**config.mk**
```make
export PLATFORM = ihp-sg13g2
export DESIGN_NAME = nnet_frame_scheduler
export DESIGN_NICKNAME = d
export VERILOG_FILES = /design/src/rtl/nnet_frame_scheduler.sv
export SDC_FILE = /design/constraint.sdc
export NUM_CORES = 1
export LEC_CHECK = 0
export BUFFER_PORTS_ARGS = -buffer_cell sg13g2_buf_1
export CORE_MARGIN = 20
export CORE_UTILIZATION = 53
export DETAILED_ROUTE_END_ITERATION = 7
export HOLD_SLACK_MARGIN = 0.02
export PLACE_DENSITY = 0.83
export SYNTH_ARGS = -nofsm -noshare
export SYNTH_HDL_FRONTEND = slang
export SYNTH_SLANG_ARGS = --single-unit
```
**constraint.sdc**
```tcl
create_clock -name ap_clk -period 2.3 [get_ports ap_clk]
set_clock_uncertainty 0.05 [all_clocks]
set_input_delay 0.115 -clock ap_clk [delete_from_list [all_inputs] [get_ports ap_clk]]
set_output_delay 0.115 -clock ap_clk [all_outputs]
set_load 0.05 [all_outputs]
```
**src/rtl/nnet_frame_scheduler.sv**
```systemverilog
// Frame admission scheduler around an HLS core: zero-latency pass-through on input and output paths, ready/valid passed straight through.
// Admission is capped at MAX_INFLIGHT open frames; the output-stall watchdog exists only with NNET_SCHED_WATCHDOG_EN defined.
module nnet_frame_scheduler #(
    parameter int unsigned MAX_INFLIGHT = 2,
    parameter int unsigned WDOG_CYCLES  = 65535
) (
    input  logic        ap_clk,
    input  logic        ap_rst_n,
    input  logic        enable,
    input  logic [15:0] pkt_size_in,
    input  logic [15:0] pkt_size_out,
    input  logic [31:0] s_tdata,
    input  logic        s_tlast,
    input  logic        s_tvalid,
    output logic        s_tready,
    output logic [31:0] m_core_tdata,
    output logic        m_core_tvalid,
    input  logic        m_core_tready,
    input  logic [31:0] s_core_tdata,
    input  logic        s_core_tvalid,
    output logic        s_core_tready,
    output logic [31:0] m_tdata,
    output logic        m_tlast,
    output logic        m_tvalid,
    input  logic        m_tready,
    output logic [3:0]  inflight,
    output logic        busy,
    output logic        err_short,
    output logic        err_orphan,
    output logic        wdog_flag
);
    typedef enum logic [1:0] {S_IDLE = 2'd0, S_FEED = 2'd1, S_WAIT = 2'd2} state_t;

    localparam logic [4:0] MAX_W = 5'(MAX_INFLIGHT);

    state_t      r_state;
    state_t      w_state_nxt;
    logic [15:0] r_in_cnt;
    logic [15:0] r_out_cnt;
    logic [15:0] r_sz_in;
    logic [15:0] r_sz_out;
    logic [3:0]  r_inflight;
    logic [3:0]  w_inflight_nxt;
    logic        r_err_short;
    logic        r_err_orphan;
    logic        w_feed;
    logic        w_in_hs;
    logic        w_in_last_beat;
    logic        w_in_end;
    logic        w_out_act;
    logic        w_out_hs;
    logic        w_out_last_beat;
    logic        w_out_end;
    logic        w_slot_free;
    logic        w_slot_after;
    logic        w_can_start;
    logic        w_wdog_fire;

    assign w_in_hs         = w_feed && s_tvalid && m_core_tready;
    assign w_in_last_beat  = (r_in_cnt == r_sz_in - 16'd1);
    assign w_in_end        = w_in_hs && w_in_last_beat;
    assign w_out_act       = ap_rst_n && (r_inflight != 4'd0);
    assign w_out_hs        = w_out_act && s_core_tvalid && m_tready;
    assign w_out_last_beat = (r_out_cnt == r_sz_out - 16'd1);
    assign w_out_end       = w_out_hs && w_out_last_beat;
    assign w_slot_free     = ({1'b0, r_inflight} < MAX_W);
    assign w_slot_after    = (({1'b0, r_inflight} + 5'd1) < MAX_W);
    assign w_can_start     = enable && (pkt_size_in != 16'd0) && (pkt_size_out != 16'd0) && w_slot_free;

    always_ff @(posedge ap_clk) begin
        if (!ap_rst_n) r_state <= S_IDLE;
        else           r_state <= w_state_nxt;
    end

    // enable is only consulted at frame boundaries, so a started frame always finishes
    always_comb begin
        w_state_nxt = r_state;
        case (r_state)
            S_IDLE: if (w_can_start) w_state_nxt = S_FEED;
            S_FEED: begin
                if (w_in_end) begin
                    if (!enable)           w_state_nxt = S_IDLE;
                    else if (!w_slot_after) w_state_nxt = S_WAIT;
                end
            end
            S_WAIT: begin
                if (!enable)          w_state_nxt = S_IDLE;
                else if (w_slot_free) w_state_nxt = S_FEED;
            end
            default: w_state_nxt = S_IDLE;
        endcase
    end

    always_comb begin
        w_feed        = ap_rst_n && (r_state == S_FEED);
        s_tready      = w_feed && m_core_tready;
        m_core_tvalid = w_feed && s_tvalid;
    end

    always_comb begin
        w_inflight_nxt = r_inflight;
        if (w_in_end && !w_out_end)      w_inflight_nxt = r_inflight + 4'd1;
        else if (!w_in_end && w_out_end) w_inflight_nxt = r_inflight - 4'd1;
        if (w_wdog_fire)                 w_inflight_nxt = 4'd0;
    end

    always_ff @(posedge ap_clk) begin
        if (!ap_rst_n) begin
            r_in_cnt     <= 16'd0;
            r_out_cnt    <= 16'd0;
            r_sz_in      <= 16'd0;
            r_sz_out     <= 16'd0;
            r_inflight   <= 4'd0;
            r_err_short  <= 1'b0;
            r_err_orphan <= 1'b0;
        end else begin
            r_inflight <= w_inflight_nxt;
            if ((r_state == S_IDLE) && w_can_start) r_sz_in <= pkt_size_in;
            // output size may only change between output frames with nothing pending
            if ((r_inflight == 4'd0) && (r_out_cnt == 16'd0)) r_sz_out <= pkt_size_out;
            if (w_in_hs) r_in_cnt <= w_in_last_beat ? 16'd0 : r_in_cnt + 16'd1;
            if (w_wdog_fire)   r_out_cnt <= 16'd0;
            else if (w_out_hs) r_out_cnt <= w_out_last_beat ? 16'd0 : r_out_cnt + 16'd1;
            if (w_in_hs && (s_tlast != w_in_last_beat)) r_err_short <= 1'b1;
            if (!w_out_act && s_core_tvalid) r_err_orphan <= 1'b1;
        end
    end

`ifdef NNET_SCHED_WATCHDOG_EN
    logic [15:0] r_wdog_cnt;
    logic        r_wdog_flag;

    assign w_wdog_fire = w_out_act && !w_out_hs && (r_wdog_cnt == 16'(WDOG_CYCLES - 1));

    always_ff @(posedge ap_clk) begin
        if (!ap_rst_n) begin
            r_wdog_cnt  <= 16'd0;
            r_wdog_flag <= 1'b0;
        end else begin
            if (!w_out_act || w_out_hs || w_wdog_fire) r_wdog_cnt <= 16'd0;
            else                                       r_wdog_cnt <= r_wdog_cnt + 16'd1;
            if (w_wdog_fire) r_wdog_flag <= 1'b1;
        end
    end

    assign wdog_flag = r_wdog_flag;
`else
    assign w_wdog_fire = 1'b0;
    assign wdog_flag   = 1'b0;
`endif

    assign m_core_tdata  = s_tdata;
    assign m_tdata       = s_core_tdata;
    assign m_tvalid      = w_out_act && s_core_tvalid;
    assign s_core_tready = w_out_act ? m_tready : 1'b1;
    assign m_tlast       = w_out_act && w_out_last_beat;
    assign inflight      = ap_rst_n ? r_inflight : 4'd0;
    assign busy          = ap_rst_n && ((r_state != S_IDLE) || (r_inflight != 4'd0));
    assign err_short     = r_err_short;
    assign err_orphan    = r_err_orphan;
endmodule
```
**ihp-sg13g2_excerpts/config.mk**
```make
# Some lines of ihp-sg13g2/config.mk
# A value set with ?= is a default, which the design's own settings replace.
export DONT_USE_CELLS += \
sg13g2_lgcp_1 \
sg13g2_sighold \
sg13g2_slgcp_1 \
sg13g2_dfrbp_2
export IO_PLACER_V ?= Metal2
export IO_PLACER_H ?= Metal3
export MIN_ROUTING_LAYER    ?= Metal2
export MAX_ROUTING_LAYER    ?= Metal5
```
**ihp-sg13g2_excerpts/tech.lef**
```lef
# Some lines of ihp-sg13g2/lef/sg13g2_tech.lef
LAYER Metal2
  TYPE ROUTING ;
  DIRECTION VERTICAL ;
  PITCH 0.48 ;
  WIDTH 0.20 ;
END Metal2
LAYER Metal3
  TYPE ROUTING ;
  DIRECTION HORIZONTAL ;
  PITCH 0.42 ;
  WIDTH 0.20 ;
END Metal3
LAYER Metal4
  TYPE ROUTING ;
  DIRECTION VERTICAL ;
  PITCH 0.48 ;
  WIDTH 0.20 ;
END Metal4
LAYER Metal5
  TYPE ROUTING ;
  DIRECTION HORIZONTAL ;
  PITCH 0.42 ;
  WIDTH 0.20 ;
END Metal5
# Some lines of ihp-sg13g2/lef/sg13g2_stdcell.lef
SITE CoreSite
  CLASS CORE ;
  SIZE 0.48 BY 3.78 ;
END CoreSite
```
**ihp-sg13g2_excerpts/setRC.tcl**
```tcl
# Some lines of ihp-sg13g2/setRC.tcl
# Resistance in kohm and capacitance in pF, per um of wire. Final timing uses extracted values instead.
set_layer_rc -layer Metal2 -resistance 2.53519E-03 -capacitance 1.69121E-04
set_layer_rc -layer Metal3 -resistance 1.54329E-03 -capacitance 1.82832E-04
set_layer_rc -layer Metal4 -resistance 6.31424E-04 -capacitance 1.66454E-04
set_layer_rc -layer Metal5 -resistance 6.84051E-04 -capacitance 8.57431E-05
set_wire_rc -signal -resistance 2.07259E-03 -capacitance 1.73072E-04
set_wire_rc -clock -resistance 2.48603E-03 -capacitance 1.44812E-04
```
**ihp-sg13g2_excerpts/cells.lib**
```liberty
/* An excerpt, not the whole library; the values are those that the flow read. It holds, for a
   selection of cell families, the type with the most instances after synthesis of run 1. It also
   covers part of the worst setup path after synthesis of run 1. Some of that path's arcs have their
   delay table, in full. Other cells, attributes and tables are omitted. */
/* ihp-sg13g2/lib/sg13g2_stdcell_typ_1p20V_25C.lib */
library (sg13g2_stdcell_typ_1p20V_25C) {
  delay_model : table_lookup;
  capacitive_load_unit (1,pf);
  leakage_power_unit : "1pW";
  time_unit : "1ns";
  voltage_unit : "1V";
  nom_temperature : 25;
  nom_voltage : 1.2;
  operating_conditions (sg13g2_stdcell_typ_1p20V_25C) {
    process : 1;
    temperature : 25;
    voltage : 1.2;
  }
  lu_table_template (TIMING_DELAY_7x7ds1) {
    variable_1 : input_net_transition;
    variable_2 : total_output_net_capacitance;
  }
  cell (sg13g2_buf_1) {
    area : 7.2576;
    cell_leakage_power : 110.317;
    pin (X) {
      direction : "output";
      function : "A";
    }
    pin (A) {
      direction : "input";
      capacitance : 0.00226339;
    }
  }
  cell (sg13g2_dfrbpq_1) {
    area : 48.9888;
    cell_leakage_power : 510.516;
    pin (Q) {
      direction : "output";
      function : "IQ";
      timing () {
        related_pin : "CLK";
        timing_sense : non_unate;
        timing_type : rising_edge;
        cell_fall (TIMING_DELAY_7x7ds1) {
          index_1 ("0.0186, 0.0966, 0.174, 0.3294, 0.6408, 1.263, 2.5074");
          index_2 ("0.001, 0.0234, 0.039, 0.0648, 0.108, 0.18, 0.3");
          values ( \
            "0.154285, 0.209118, 0.243731, 0.300859, 0.396453, 0.555453, 0.820278", \
            "0.191894, 0.246853, 0.281603, 0.338701, 0.434144, 0.593605, 0.857955", \
            "0.217177, 0.272107, 0.306819, 0.363899, 0.459339, 0.618299, 0.883161", \
            "0.253708, 0.308658, 0.343414, 0.400468, 0.495945, 0.654813, 0.919667", \
            "0.304544, 0.359502, 0.394272, 0.451322, 0.546755, 0.705678, 0.97054", \
            "0.373717, 0.428682, 0.463415, 0.520528, 0.615938, 0.774976, 1.03977", \
            "0.460282, 0.51517, 0.549932, 0.607023, 0.702482, 0.861511, 1.12629" \
          );
        }
      }
    }
    pin (CLK) {
      direction : "input";
      capacitance : 0.00276968;
    }
    pin (D) {
      direction : "input";
      capacitance : 0.00141962;
    }
    pin (RESET_B) {
      direction : "input";
      capacitance : 0.00508666;
    }
    ff (IQ,IQN) {
      clear : "RESET_B'";
      clocked_on : "CLK";
      next_state : "D";
    }
  }
  cell (sg13g2_nand2_1) {
    area : 7.2576;
    cell_leakage_power : 81.2456;
    pin (Y) {
      direction : "output";
      function : "!(A*B)";
    }
    pin (A) {
      direction : "input";
      capacitance : 0.00288593;
    }
    pin (B) {
      direction : "input";
      capacitance : 0.00297812;
    }
  }
  cell (sg13g2_nand4_1) {
    area : 10.8864;
    pin (Y) {
      direction : "output";
      function : "!(A*B*C*D)";
      timing () {
        related_pin : "D";
        timing_sense : negative_unate;
        timing_type : combinational;
        cell_fall (TIMING_DELAY_7x7ds1) {
          index_1 ("0.0186, 0.0966, 0.174, 0.3294, 0.6408, 1.263, 2.5074");
          index_2 ("0.001, 0.0234, 0.039, 0.0648, 0.108, 0.18, 0.3");
          values ( \
            "0.0829563, 0.26089, 0.383439, 0.585524, 0.924268, 1.4886, 2.429", \
            "0.108794, 0.289985, 0.412895, 0.615797, 0.954387, 1.51909, 2.45905", \
            "0.1265, 0.313436, 0.436884, 0.639755, 0.978807, 1.54337, 2.48389", \
            "0.15249, 0.354015, 0.480567, 0.684932, 1.02435, 1.58912, 2.53059", \
            "0.187634, 0.422377, 0.557601, 0.77073, 1.11463, 1.68012, 2.62139", \
            "0.228723, 0.531543, 0.685669, 0.918641, 1.28188, 1.86062, 2.80524", \
            "0.284925, 0.693449, 0.885356, 1.15815, 1.56272, 2.18255, 3.1595" \
          );
        }
      }
    }
    pin (A) {
      direction : "input";
      capacitance : 0.00287103;
    }
    pin (B) {
      direction : "input";
      capacitance : 0.00301034;
    }
    pin (C) {
      direction : "input";
      capacitance : 0.00302907;
    }
    pin (D) {
      direction : "input";
      capacitance : 0.00299934;
    }
  }
  cell (sg13g2_nor2_1) {
    area : 7.2576;
    cell_leakage_power : 82.9235;
    pin (Y) {
      direction : "output";
      function : "!(A+B)";
    }
    pin (A) {
      direction : "input";
      capacitance : 0.00304068;
    }
    pin (B) {
      direction : "input";
      capacitance : 0.00291906;
    }
  }
  cell (sg13g2_o21ai_1) {
    area : 9.072;
    cell_leakage_power : 126.64;
    pin (Y) {
      direction : "output";
      function : "!((A1+A2)*B1)";
    }
    pin (A1) {
      direction : "input";
      capacitance : 0.00337155;
    }
    pin (A2) {
      direction : "input";
      capacitance : 0.0033406;
    }
    pin (B1) {
      direction : "input";
      capacitance : 0.00320963;
    }
  }
  cell (sg13g2_or4_1) {
    area : 14.5152;
    pin (X) {
      direction : "output";
      function : "(A+B+C+D)";
      timing () {
        related_pin : "A";
        timing_sense : positive_unate;
        timing_type : combinational;
        cell_fall (TIMING_DELAY_7x7ds1) {
          index_1 ("0.0186, 0.0966, 0.174, 0.3294, 0.6408, 1.263, 2.5074");
          index_2 ("0.001, 0.0234, 0.039, 0.0648, 0.108, 0.18, 0.3");
          values ( \
            "0.186325, 0.273292, 0.314355, 0.376627, 0.47518, 0.635858, 0.90263", \
            "0.21251, 0.299456, 0.341238, 0.403, 0.501472, 0.662333, 0.928837", \
            "0.231399, 0.318971, 0.360401, 0.422785, 0.520952, 0.681753, 0.948369", \
            "0.259576, 0.349301, 0.391453, 0.454151, 0.552887, 0.713769, 0.980452", \
            "0.297874, 0.392412, 0.436033, 0.500334, 0.599201, 0.760749, 1.0277", \
            "0.342544, 0.448359, 0.494647, 0.560988, 0.661532, 0.823234, 1.09098", \
            "0.390952, 0.517973, 0.570618, 0.642783, 0.748923, 0.912335, 1.18113" \
          );
        }
      }
    }
    pin (A) {
      direction : "input";
      capacitance : 0.00258785;
    }
    pin (B) {
      direction : "input";
      capacitance : 0.00249715;
    }
    pin (C) {
      direction : "input";
      capacitance : 0.00246439;
    }
    pin (D) {
      direction : "input";
      capacitance : 0.00238229;
    }
  }
}
```
; ---- The excerpt's cells in the synthesized netlist of run 1
[synth_cell_usage]
columns = cell, n, total_area_um2
row1 = buf_1, 89, 645.9
row2 = dfrbpq_1, 72, 3527.2
row3 = nor2_1, 52, 377.4
row4 = nand2_1, 41, 297.6
row5 = o21ai_1, 33, 299.4
row6 = nand4_1, 24, 261.3
row7 = or4_1, 5, 72.6
row8 = other types (29), 296, 3470.8
row9 = all cells, 612, 8952.1

; ---- Slew, load and delay along the worst setup path after synthesis of run 1
; Ideal clock, no wire load.
[synth_launch]
kind = reg2out
launch_clock_arrival_ns = 0.0000
[synth_arcs]
columns = cell, pins, edge_in_out, in_slew_ns, fanout, load_pF, cell_delay_ns, out_arrival_ns
row1 = dfrbpq_1, CLK -> Q, rise -> fall, 0.0000, 1, 0.0022, 0.1483, 0.1483
row2 = buf_1, A -> X, fall -> fall, 0.0180, 7, 0.0207, 0.1009, 0.2493
row3 = nor4_1, A -> Y, fall -> rise, 0.0718, 1, 0.0031, 0.1584, 0.4077
row4 = nand4_1, D -> Y, rise -> fall, 0.1175, 1, 0.0026, 0.1264, 0.5342
row5 = buf_2, A -> X, fall -> fall, 0.0883, 7, 0.0230, 0.1235, 0.6577
row6 = or4_1, A -> X, fall -> fall, 0.0491, 1, 0.0029, 0.2038, 0.8615
row7 = nand4_1, D -> Y, fall -> rise, 0.0418, 2, 0.0062, 0.0603, 0.9218
row8 = nand4_1, D -> Y, rise -> fall, 0.0538, 1, 0.0030, 0.1107, 1.0325
row9 = nor4_1, B -> Y, fall -> rise, 0.0844, 1, 0.0500, 0.7130, 1.7455
[synth_path_end]
arrival_ns = 1.7455
t_required_ns = 2.1350
setup_slack_ns = 0.3895

==> results of run 1 <==
[cells by family after synthesis]
group                  Yosys count  synth area share (%)
buffers and inverters          123                  10.6
AO/OA/AOI/OAI                   63                  6.73
AND/OR/NAND/NOR                266                  27.9
XOR/XNOR                        55                  8.92
other                            2                 0.162
flip-flops                      72                  39.4
multiplexers                    31                  6.30
[timing repair]
action,CTS,global route
cloned,0,0
setup buffers,2,3
setup endpoints to repair,1,1
hold buffers,37,0
gates resized for setup,0,1
endpoints found under the hold margin,36,0
pin swaps,1,1
[report_power, final]
part,total (uW),internal (uW),switching [uW]
registers,1760,1730,27.2
clock network,897,535,362
logic,285,142,143
[metal layers]
metal / global-route usage [%] / up-vias / wire length, um
Metal1: - / 2209 / -
Metal2: 22.3 / 2040 / 9550
Metal3: 12.5 / 192 / 7260
Metal4: 0.798 / 0 / 1250
Metal5: 0 / - / 0
[sequential cells by signal, summed over array words and instances (netlist names)]
name        flops
r_in_cnt       16
r_sz_out       16
r_sz_in        16
r_state         2
r_out_cnt      16
err_orphan      1
err_short       1
r_inflight      4
[through the flow]
stage	hold slack [ns]	power [uW]	worst slack (ns)	instances	util, %
floorplan	0.161	2070	0.389	683	-
global placement	0.180	2000	0.299	653	56.6
detailed placement	0.180	2010	0.248	653	56.6
CTS	0.0460	2940	0.0238	717	63.2
global route	0.0664	3030	0.0151	720	63.4
finish	0.0560	2940	0.138	720	63.4
[cell usage in the layout, fill, tap and decap left out, drive strengths merged, types with 3 or more instances in the layout]
cell type	netlist	layout
a21oi	22	22
a221oi	4	4
a22oi	3	3
and2	31	31
and3	7	7
and4	5	5
buf	101	93
dfrbpq	72	72
dlygate4sd3	0	37
inv	22	30
mux2	31	31
nand2	42	42
nand2b	11	11
nand3	22	22
nand3b	8	8
nand4	24	24
nor2	52	52
nor2b	10	10
nor3	15	15
nor4	21	21
o21ai	33	33
or2	7	7
or3	6	6
or4	5	5
tiehi	1	72
xnor2	32	32
xor2	23	23
[worst max-delay path, stage by stage (launching register included)]
cell and delay [ns]:
dfrbpq_1 0.21, nor3_1 0.24, nand4_1 0.17, buf_2 0.12, or3_1 0.15, a22oi_1 0.12, nand4_1 0.14, nor4_1 0.24
buf_1 0.26
[cell type report]
cell class              instances  area [um^2]  area share, %
tie cells                      73          530           5.17
flip-flops and latches         72         3530           34.4
clock inverters                 8         43.5          0.425
clock buffers                  17          392           3.83
inverters                      22          120           1.17
multi-input cells             415         4470           43.7
repair buffers                113         1160           11.3
[final timing paths]
path                            start                         to  slack (ns)  cells after the start
min                          m_tready  r_out_cnt[2]$_SDFFE_PN0P_        0.06                      4
max reg2reg   r_sz_in[0]$_SDFFE_PN0P_     err_short$_SDFFE_PN0P_        0.15                      9
max          r_sz_out[4]$_SDFFE_PN0P_                    m_tlast        0.14                      8
min reg2reg  r_sz_out[5]$_SDFFE_PN0P_   r_sz_out[5]$_SDFFE_PN0P_        0.30                      2
==> results.json, run 1 <==
{
  "p_per_area_nw_per_um2": 287,
  "numCtsBuffers": 17,
  "vias": 4441,
  "synth_area_leader_cell": "dfrbpq_1",
  "grt_pass1_vias": 4419,
  "grt_max_degree": 17,
  "synthTopCellsByArea": "dfrbpq_1, buf_1, mux2_1",
  "clkTransAtPathRegs_ns": 0.03,
  "period_minus_slack_ns": 2.16,
  "die_y_um": 170,
  "vdd_ir_drop_max_uv": 4560,
  "crit_fanout": 6,
  "routed_wl_um": 18100,
  "yosys.cell_types.count": 36,
  "drtIter0Drc": 268,
  "numPortBuffers": 51,
  "io_pins": 181,
  "synthDominantCellAreaShare_pct": 39.4,
  "fillers": 788,
  "setup_tns_ns": 0,
  "yosysMostFrequentCell": "buf_1",
  "yosys_warnings": 1,
  "row_count": 33,
  "nets": 818,
  "cts_buffer_depth": 2,
  "drc": 0,
  "dieArea_um2": 28900,
  "worstMarginPinSlew_ns": 0.354,
  "synthTopCellsByCount": "buf_1, dfrbpq_1, nor2_1",
  "finalHoldViolCount": 0,
  "core_area_um2": 16200,
  "final_area_um2": 10200,
  "clock_latency_ns": 0.34,
  "drive_gt1_share_pct": 3.61,
  "final_max_slew_viol_count": 0,
  "drv_fanout": 1,
  "antenna_cells": 0,
  "maxCapViolCount": 0,
  "cts.sinks": 72,
  "end_kind": "primary output",
  "syn_inst": 612,
  "grt_pass1_wl_um": 28200,
  "grt_antenna_before_repair": 0,
  "min_path_type": "in2reg",
  "gp_congestion": 0.528,
  "well_tap_count": 0,
  "clock.fmax_ghz": 0.462,
  "place_area_um2": 9150,
  "dpl.hpwl_um": 13300,
  "syn_area_um2": 8950,
  "setup_viol": 0,
  "root_buffer": "buf_4",
  "yosysSeqAreaShare_pct": 39.4,
  "critPathKind": "reg2out",
  "synthToLayoutAreaGrowth_pct": 14.4,
  "drt-vias-per-instance": 6.17,
  "syn-mean-instance-area_um2": 14.6,
  "leakagePower_uw": 0.432,
  "cts_tree": "built",
  "grt_usage_pct": 8.59,
  "cts_max_level": 4,
  "worstSetupStartpointType": "register",
  "ys_ff_latch": 72,
  "max_slew_margin_pct": 85.9,
  "antenna_left": 0,
  "fin_crit_sh_pct": 94.0,
  "cp.arrival_ns": 2.00,
  "drtPass1Iterations": 4,
  "grt-ovfl-total": 0,
  "rsz0062_at_grt": "no",
  "fp.dieW_um": 170,
  "critPathRequiredTime_ns": 2.13,
  "violations": "max-fanout violations",
  "wire_per_inst_um": 25.1,
  "initial_core_util_pct": 55.4,
  "synth_ff_type": "dfrbpq_1",
  "status": "complete, but fails checks"
}
(Power assumes the default switching activity.)
==> inputs of run 2 (changes only) <==
Settings changed: CORE_UTILIZATION 53 to 30, PLACE_DENSITY 0.83 to 0.57.
==> run 2 against run 1 <==
  * Design area is 0.96% higher
  * The flow still finishes with violations (max-fanout violations)
  * Hold slack worse by 0.013 ns
  * Routed wire length is 4.1% lower
  * Final cell count is 2.2% lower
  * Count of clock-buffer cells in the layout stayed put
  * Worst setup slack better by 0.019 ns
  * Sequential cell count stayed put
  * Maximum frequency is 0.90% higher
==> results.json, run 2 (same netlist as run 1, synthesis figures left out) <==
{
  "setup_viol": 0,
  "drtIter0Drc": 228,
  "cp_cell_sequence": "nor3_1, nand4_1, buf_1, or3_1, a22oi_1, nand4_1, nor4_1, buf_2",
  "grt_pass1_wl_um": 26900,
  "fin_ws_ns": 0.157,
  "drtPass1Iterations": 4,
  "final_cell_mix": "dfrbpq_1, tiehi, buf_1, nor2_1, nand2_1",
  "drt-vias-per-instance": 5.76,
  "antenna_cells": 0,
  "r2r_cells": 9,
  "crit_fanout": 7,
  "pre_cts_slack_ns": 0.346,
  "core_area_um2": 28700,
  "hold_depth": 3,
  "cts_post_setup_buffers_inserted": 0,
  "final_cells": 704,
  "grt_antenna_before_repair": 0,
  "cts_buffer_depth": 2,
  "setup_tns_ns": 0,
  "grt_max_degree": 17,
  "drc": 0,
  "vias": 4053,
  "synthToLayoutAreaGrowth_pct": 15.5,
  "min_path_type": "in2reg",
  "maxCapViolCount": 0,
  "crit_top_cell": "nand4_1",
  "clock.fmax_ghz": 0.467,
  "cp.depth": 8,
  "grt_pass1_vias": 4259,
  "io_pins": 181,
  "wire_per_inst_um": 24.6,
  "cts_max_level": 4,
  "worstSetupStartpointType": "register",
  "initial_core_util_pct": 31.2,
  "vdd_ir_drop_max_uv": 3540,
  "critPathRequiredTime_ns": 2.13,
  "dieArea_um2": 45300,
  "antenna_left": 0,
  "cpPeakStageDelay_ns": 0.25,
  "gp_congestion": 0.490,
  "fp.dieW_um": 213,
  "violations": "max-fanout violations",
  "hold_ws_ns": 0.0431,
  "critPathBufInv": 2,
  "final_max_slew_viol_count": 0,
  "status": "complete, but fails checks",
  "clock_latency_ns": 0.30,
  "period_minus_slack_ns": 2.14,
  "max_slew_margin_pct": 86.6,
  "cts_tree": "built",
  "end_kind": "primary output",
  "worst_path_max_delay_cell": "nor3_1",
  "drv_fanout": 1,
  "path_delay_family": "simple AND/OR/NAND/NOR gates",
  "dp.cells": 657,
  "die_y_um": 213,
  "numPortBuffers": 51,
  "metal4_length_um": 411,
  "root_buffer": "buf_8",
  "drive_gt1_share_pct": 3.84,
  "rsz0062_at_grt": "no",
  "cts.sinks": 72,
  "fin_crit_sh_pct": 93.2,
  "critPathKind": "reg2out",
  "worstMarginPinSlew_ns": 0.335,
  "p_per_area_nw_per_um2": 341,
  "grt_usage_pct": 5.29,
  "grt-ovfl-total": 0,
  "dpl.hpwl_um": 13400,
  "well_tap_count": 0,
  "routed-wl-metal3_um": 7690,
  "nets": 802,
  "numCtsBuffers": 17,
  "leakagePower_uw": 1.20,
  "clkTransAtPathRegs_ns": 0.03,
  "row_count": 44,
  "finalHoldViolCount": 0,
  "wl_metal2_um": 9230,
  "routed_wl_um": 17300,
  "cp.arrival_ns": 1.98
}
## run 2: repair_timing
item / 4_1_cts / 5_1_grt
hold buffers: 22 / 0
endpoints found under the setup margin: 0 / 1
gates resized for setup: 0 / 1
endpoints found under the hold margin: 23 / 0
## run 2: path summary, 6_finish.rpt
check | slack [ns] | start | endpoint
hold / removal | 0.04 | pkt_size_in[7] | r_sz_in[7]$_SDFFE_PN0P_
setup / recovery | 0.16 | r_sz_out[4]$_SDFFE_PN0P_ | m_tlast
setup reg to reg | 0.29 | r_sz_out[4]$_SDFFE_PN0P_ | r_inflight[2]$_SDFFE_PN0P_
hold reg to reg | 0.23 | err_short$_SDFFE_PN0P_ | err_short$_SDFFE_PN0P_
## run 2: worst min-delay path: cells and delay by family
| kind | cells | cell delay, ns |
|---|---|---|
| muxes | 1 | 0.11 |
| and+or+nand+nor | 1 | 0.07 |
| buffers and inverters | 1 | 0.06 |
## run 2: metal layers
metal / global-route usage (%) / up-vias / share of wire (%)
Metal1: - / 2183 / -
Metal2: 12.8 / 1812 / 53
Metal5: 0 / - / 0
Metal4: 0.364 / 0 / 2.4
Metal3: 8.48 / 58 / 44
## run 2: layout make-up
type | instances | area, um^2
Multi-Input combinational cell | 415 | 4460
Sequential cell | 72 | 3530
Inverter | 22 | 120
Fill cell | 1844 | 18300
Clock inverter | 8 | 43.5
Timing Repair Buffer | 97 | 909
Tie cell | 73 | 530
Clock buffer | 17 | 749
## run 2: stage by stage
step | power, uW | util (%) | instance area (um^2)
floorplan | 2070 | - | 9470
global placement | 2010 | 32.1 | 9190
detailed placement | 2010 | 32.1 | 9190
CTS | 3550 | 36.1 | 10300
global route | 3640 | 36.1 | 10300
finish | 3520 | 36.1 | 10300
## run 2: power by group
group	switching, uW	total (uW)	internal (uW)
logic	134	261	127
clock network	450	1500	1050
registers	26.8	1760	1730
total	611	3520	2910
==> inputs of run 3 (changes only) <==
--- a/constraint.sdc
+++ b/constraint.sdc
@@ -3,3 +3,3 @@
 set_input_delay 0.115 -clock ap_clk [delete_from_list [all_inputs] [get_ports ap_clk]]
 set_output_delay 0.115 -clock ap_clk [all_outputs]
-set_load 0.05 [all_outputs]
+set_load 0.005 [all_outputs]
==> run 3 against run 2 <==
  * The flow still finishes with violations (max-fanout violations)
  * Final cell count did not move
  * Clock power barely moved
  * First-iteration DRC count fell by 31%
  * Worst setup slack improved by 0.12 ns
  * Non-clock buffer count did not move
  * Sequential power barely moved
  * Hold slack got worse by 0.0063 ns
  * Utilization barely moved
  * Register-to-register slack barely moved
  * Via count rose by 0.25%
==> results.json, run 3 (same netlist as run 1, synthesis figures left out) <==
{
  "status": "complete, but fails checks",
  "violations": "max-fanout violations",
  "cp_cell_sequence": "nor3_1, nand4_1, or4_1, nand3_1, nand4_1, nor3_1, a22oi_1, mux2_1",
  "grt_pass1_vias": 4181,
  "clock.fmax_ghz": 0.496,
  "crit_fanout": 6,
  "cp.arrival_ns": 2.15,
  "leakagePower_uw": 1.19,
  "initial_core_util_pct": 31.2,
  "drtPass1Iterations": 4,
  "rr_endpoint": "r_inflight[2]$_SDFFE_PN0P_",
  "cpPeakStageDelay_ns": 0.28,
  "row_count": 44,
  "cts_buffer_depth": 2,
  "holdPathEnd": "r_sz_in[2]$_SDFFE_PN0P_",
  "vdd_ir_drop_max_uv": 4130,
  "final_max_slew_viol_count": 0,
  "io_pins": 181,
  "clkTransAtPathRegs_ns": 0.03,
  "drtIter0Drc": 158,
  "nets": 802,
  "core_area_um2": 28700,
  "maxCapViolCount": 0,
  "hold_start": "pkt_size_in[2]",
  "setup_tns_ns": 0,
  "fp.dieW_um": 213,
  "antenna_left": 0,
  "root_buffer": "buf_8",
  "drive_gt1_share_pct": 3.69,
  "numPortBuffers": 51,
  "reg2reg_slack_ns": 0.28,
  "grt_usage_pct": 5.24,
  "drv_fanout": 1,
  "worstSetupStartpointType": "register",
  "antenna_cells": 0,
  "p_per_area_nw_per_um2": 340,
  "final_cell_mix": "buf_1, dfrbpq_1, tiehi, nor2_1, nand2_1",
  "cts.sinks": 72,
  "critPathKind": "reg2reg",
  "critPathRequiredTime_ns": 2.43,
  "cts_max_level": 4,
  "fin_crit_sh_pct": 87.7,
  "grt_antenna_before_repair": 0,
  "finalHoldViolCount": 0,
  "grt_max_degree": 17,
  "grt_pass1_wl_um": 26900,
  "hold_depth": 3,
  "wire_per_inst_um": 24.2,
  "synthToLayoutAreaGrowth_pct": 15.4,
  "grt-ovfl-total": 0,
  "r2r-start": "r_sz_out[4]$_SDFFE_PN0P_",
  "cts_tree": "built",
  "clock_latency_ns": 0.30,
  "dpl.hpwl_um": 13300,
  "worstMarginPinSlew_ns": 0.323,
  "vias": 4063,
  "end_kind": "register",
  "min_path_type": "in2reg",
  "well_tap_count": 0,
  "numCtsBuffers": 17,
  "setup_viol": 0,
  "die_y_um": 213,
  "hold_ws_ns": 0.0368,
  "final_common_cell": "buf_1",
  "dieArea_um2": 45300,
  "rsz0062_at_grt": "no",
  "drt-vias-per-instance": 5.77,
  "fin_util_pct": 36.0,
  "worst_path_max_delay_cell": "nand4_1",
  "r2r_cells": 8,
  "period_minus_slack_ns": 2.02,
  "routed_wl_um": 17000,
  "gp_congestion": 0.489,
  "max_slew_margin_pct": 87.1,
  "cts_resized": 0,
  "drc": 0
}
==> run 3: critical path, delay by kind of cell, from the launching register on <==
kind / cells / cell delay, ns
flip-flops: 1 / 0.22
AND/OR/NAND/NOR: 6 / 1.36
multiplexers: 1 / 0.15
AO/OA/AOI/OAI: 1 / 0.13
==> run 3: stage by stage <==
step / power [uW] / cell area [um^2] / instances / setup slack, ns
global placement: 2000 / 9180 / 657 / 0.289
global route: 3630 / 10300 / 704 / 0.0477
floorplan: 1970 / 9470 / 683 / 0.539
CTS: 3540 / 10300 / 700 / 0.192
detailed placement: 2000 / 9180 / 657 / 0.245
finish: 3510 / 10300 / 704 / 0.282
==> run 3: layout make-up <==
cell class	count	area, um^2
fillers	1862	18300
tie cells	73	530
flip-flops and latches	72	3530
multi-input cells	415	4460
repair buffers	97	898
clock buffers	17	749
clock inverters	8	43.5
inverters	22	120
==> run 3: worst max path at each step <==
stage	depth (start not counted)	endpoint	slack [ns]	start
after floorplan	9	r_inflight[2]$_SDFFE_PN0P_	0.54	r_sz_in[0]$_SDFFE_PN0P_
after global placement	8	r_inflight[1]$_SDFFE_PN0P_	0.29	r_sz_out[3]$_SDFFE_PN0P_
after detailed placement	8	r_inflight[1]$_SDFFE_PN0P_	0.25	r_sz_out[4]$_SDFFE_PN0P_
after CTS	8	r_inflight[1]$_SDFFE_PN0P_	0.19	r_sz_out[4]$_SDFFE_PN0P_
after global routing	9	r_in_cnt[7]$_SDFFE_PN0P_	0.05	r_sz_in[1]$_SDFFE_PN0P_
final	8	r_inflight[2]$_SDFFE_PN0P_	0.28	r_sz_out[4]$_SDFFE_PN0P_
==> run 3: timing repair <==
item	4_1_cts	5_1_grt
hold buffers	18	3
setup endpoints to repair	0	1
setup buffers	0	1
hold endpoints to repair	19	3
==> run 3: metal layers <==
metal	global-route usage (%)	vias up	wire length [um]
Metal2	12.6	1788	8940
Metal4	0.305	4	692
Metal3	8.53	99	7380
Metal1	-	2172	-
Metal5	0	-	10
==> run 3: power breakdown <==
part / switching [uW] / internal [uW]
combinational: 124 / 126
clock: 449 / 1050
sequential: 26.9 / 1730
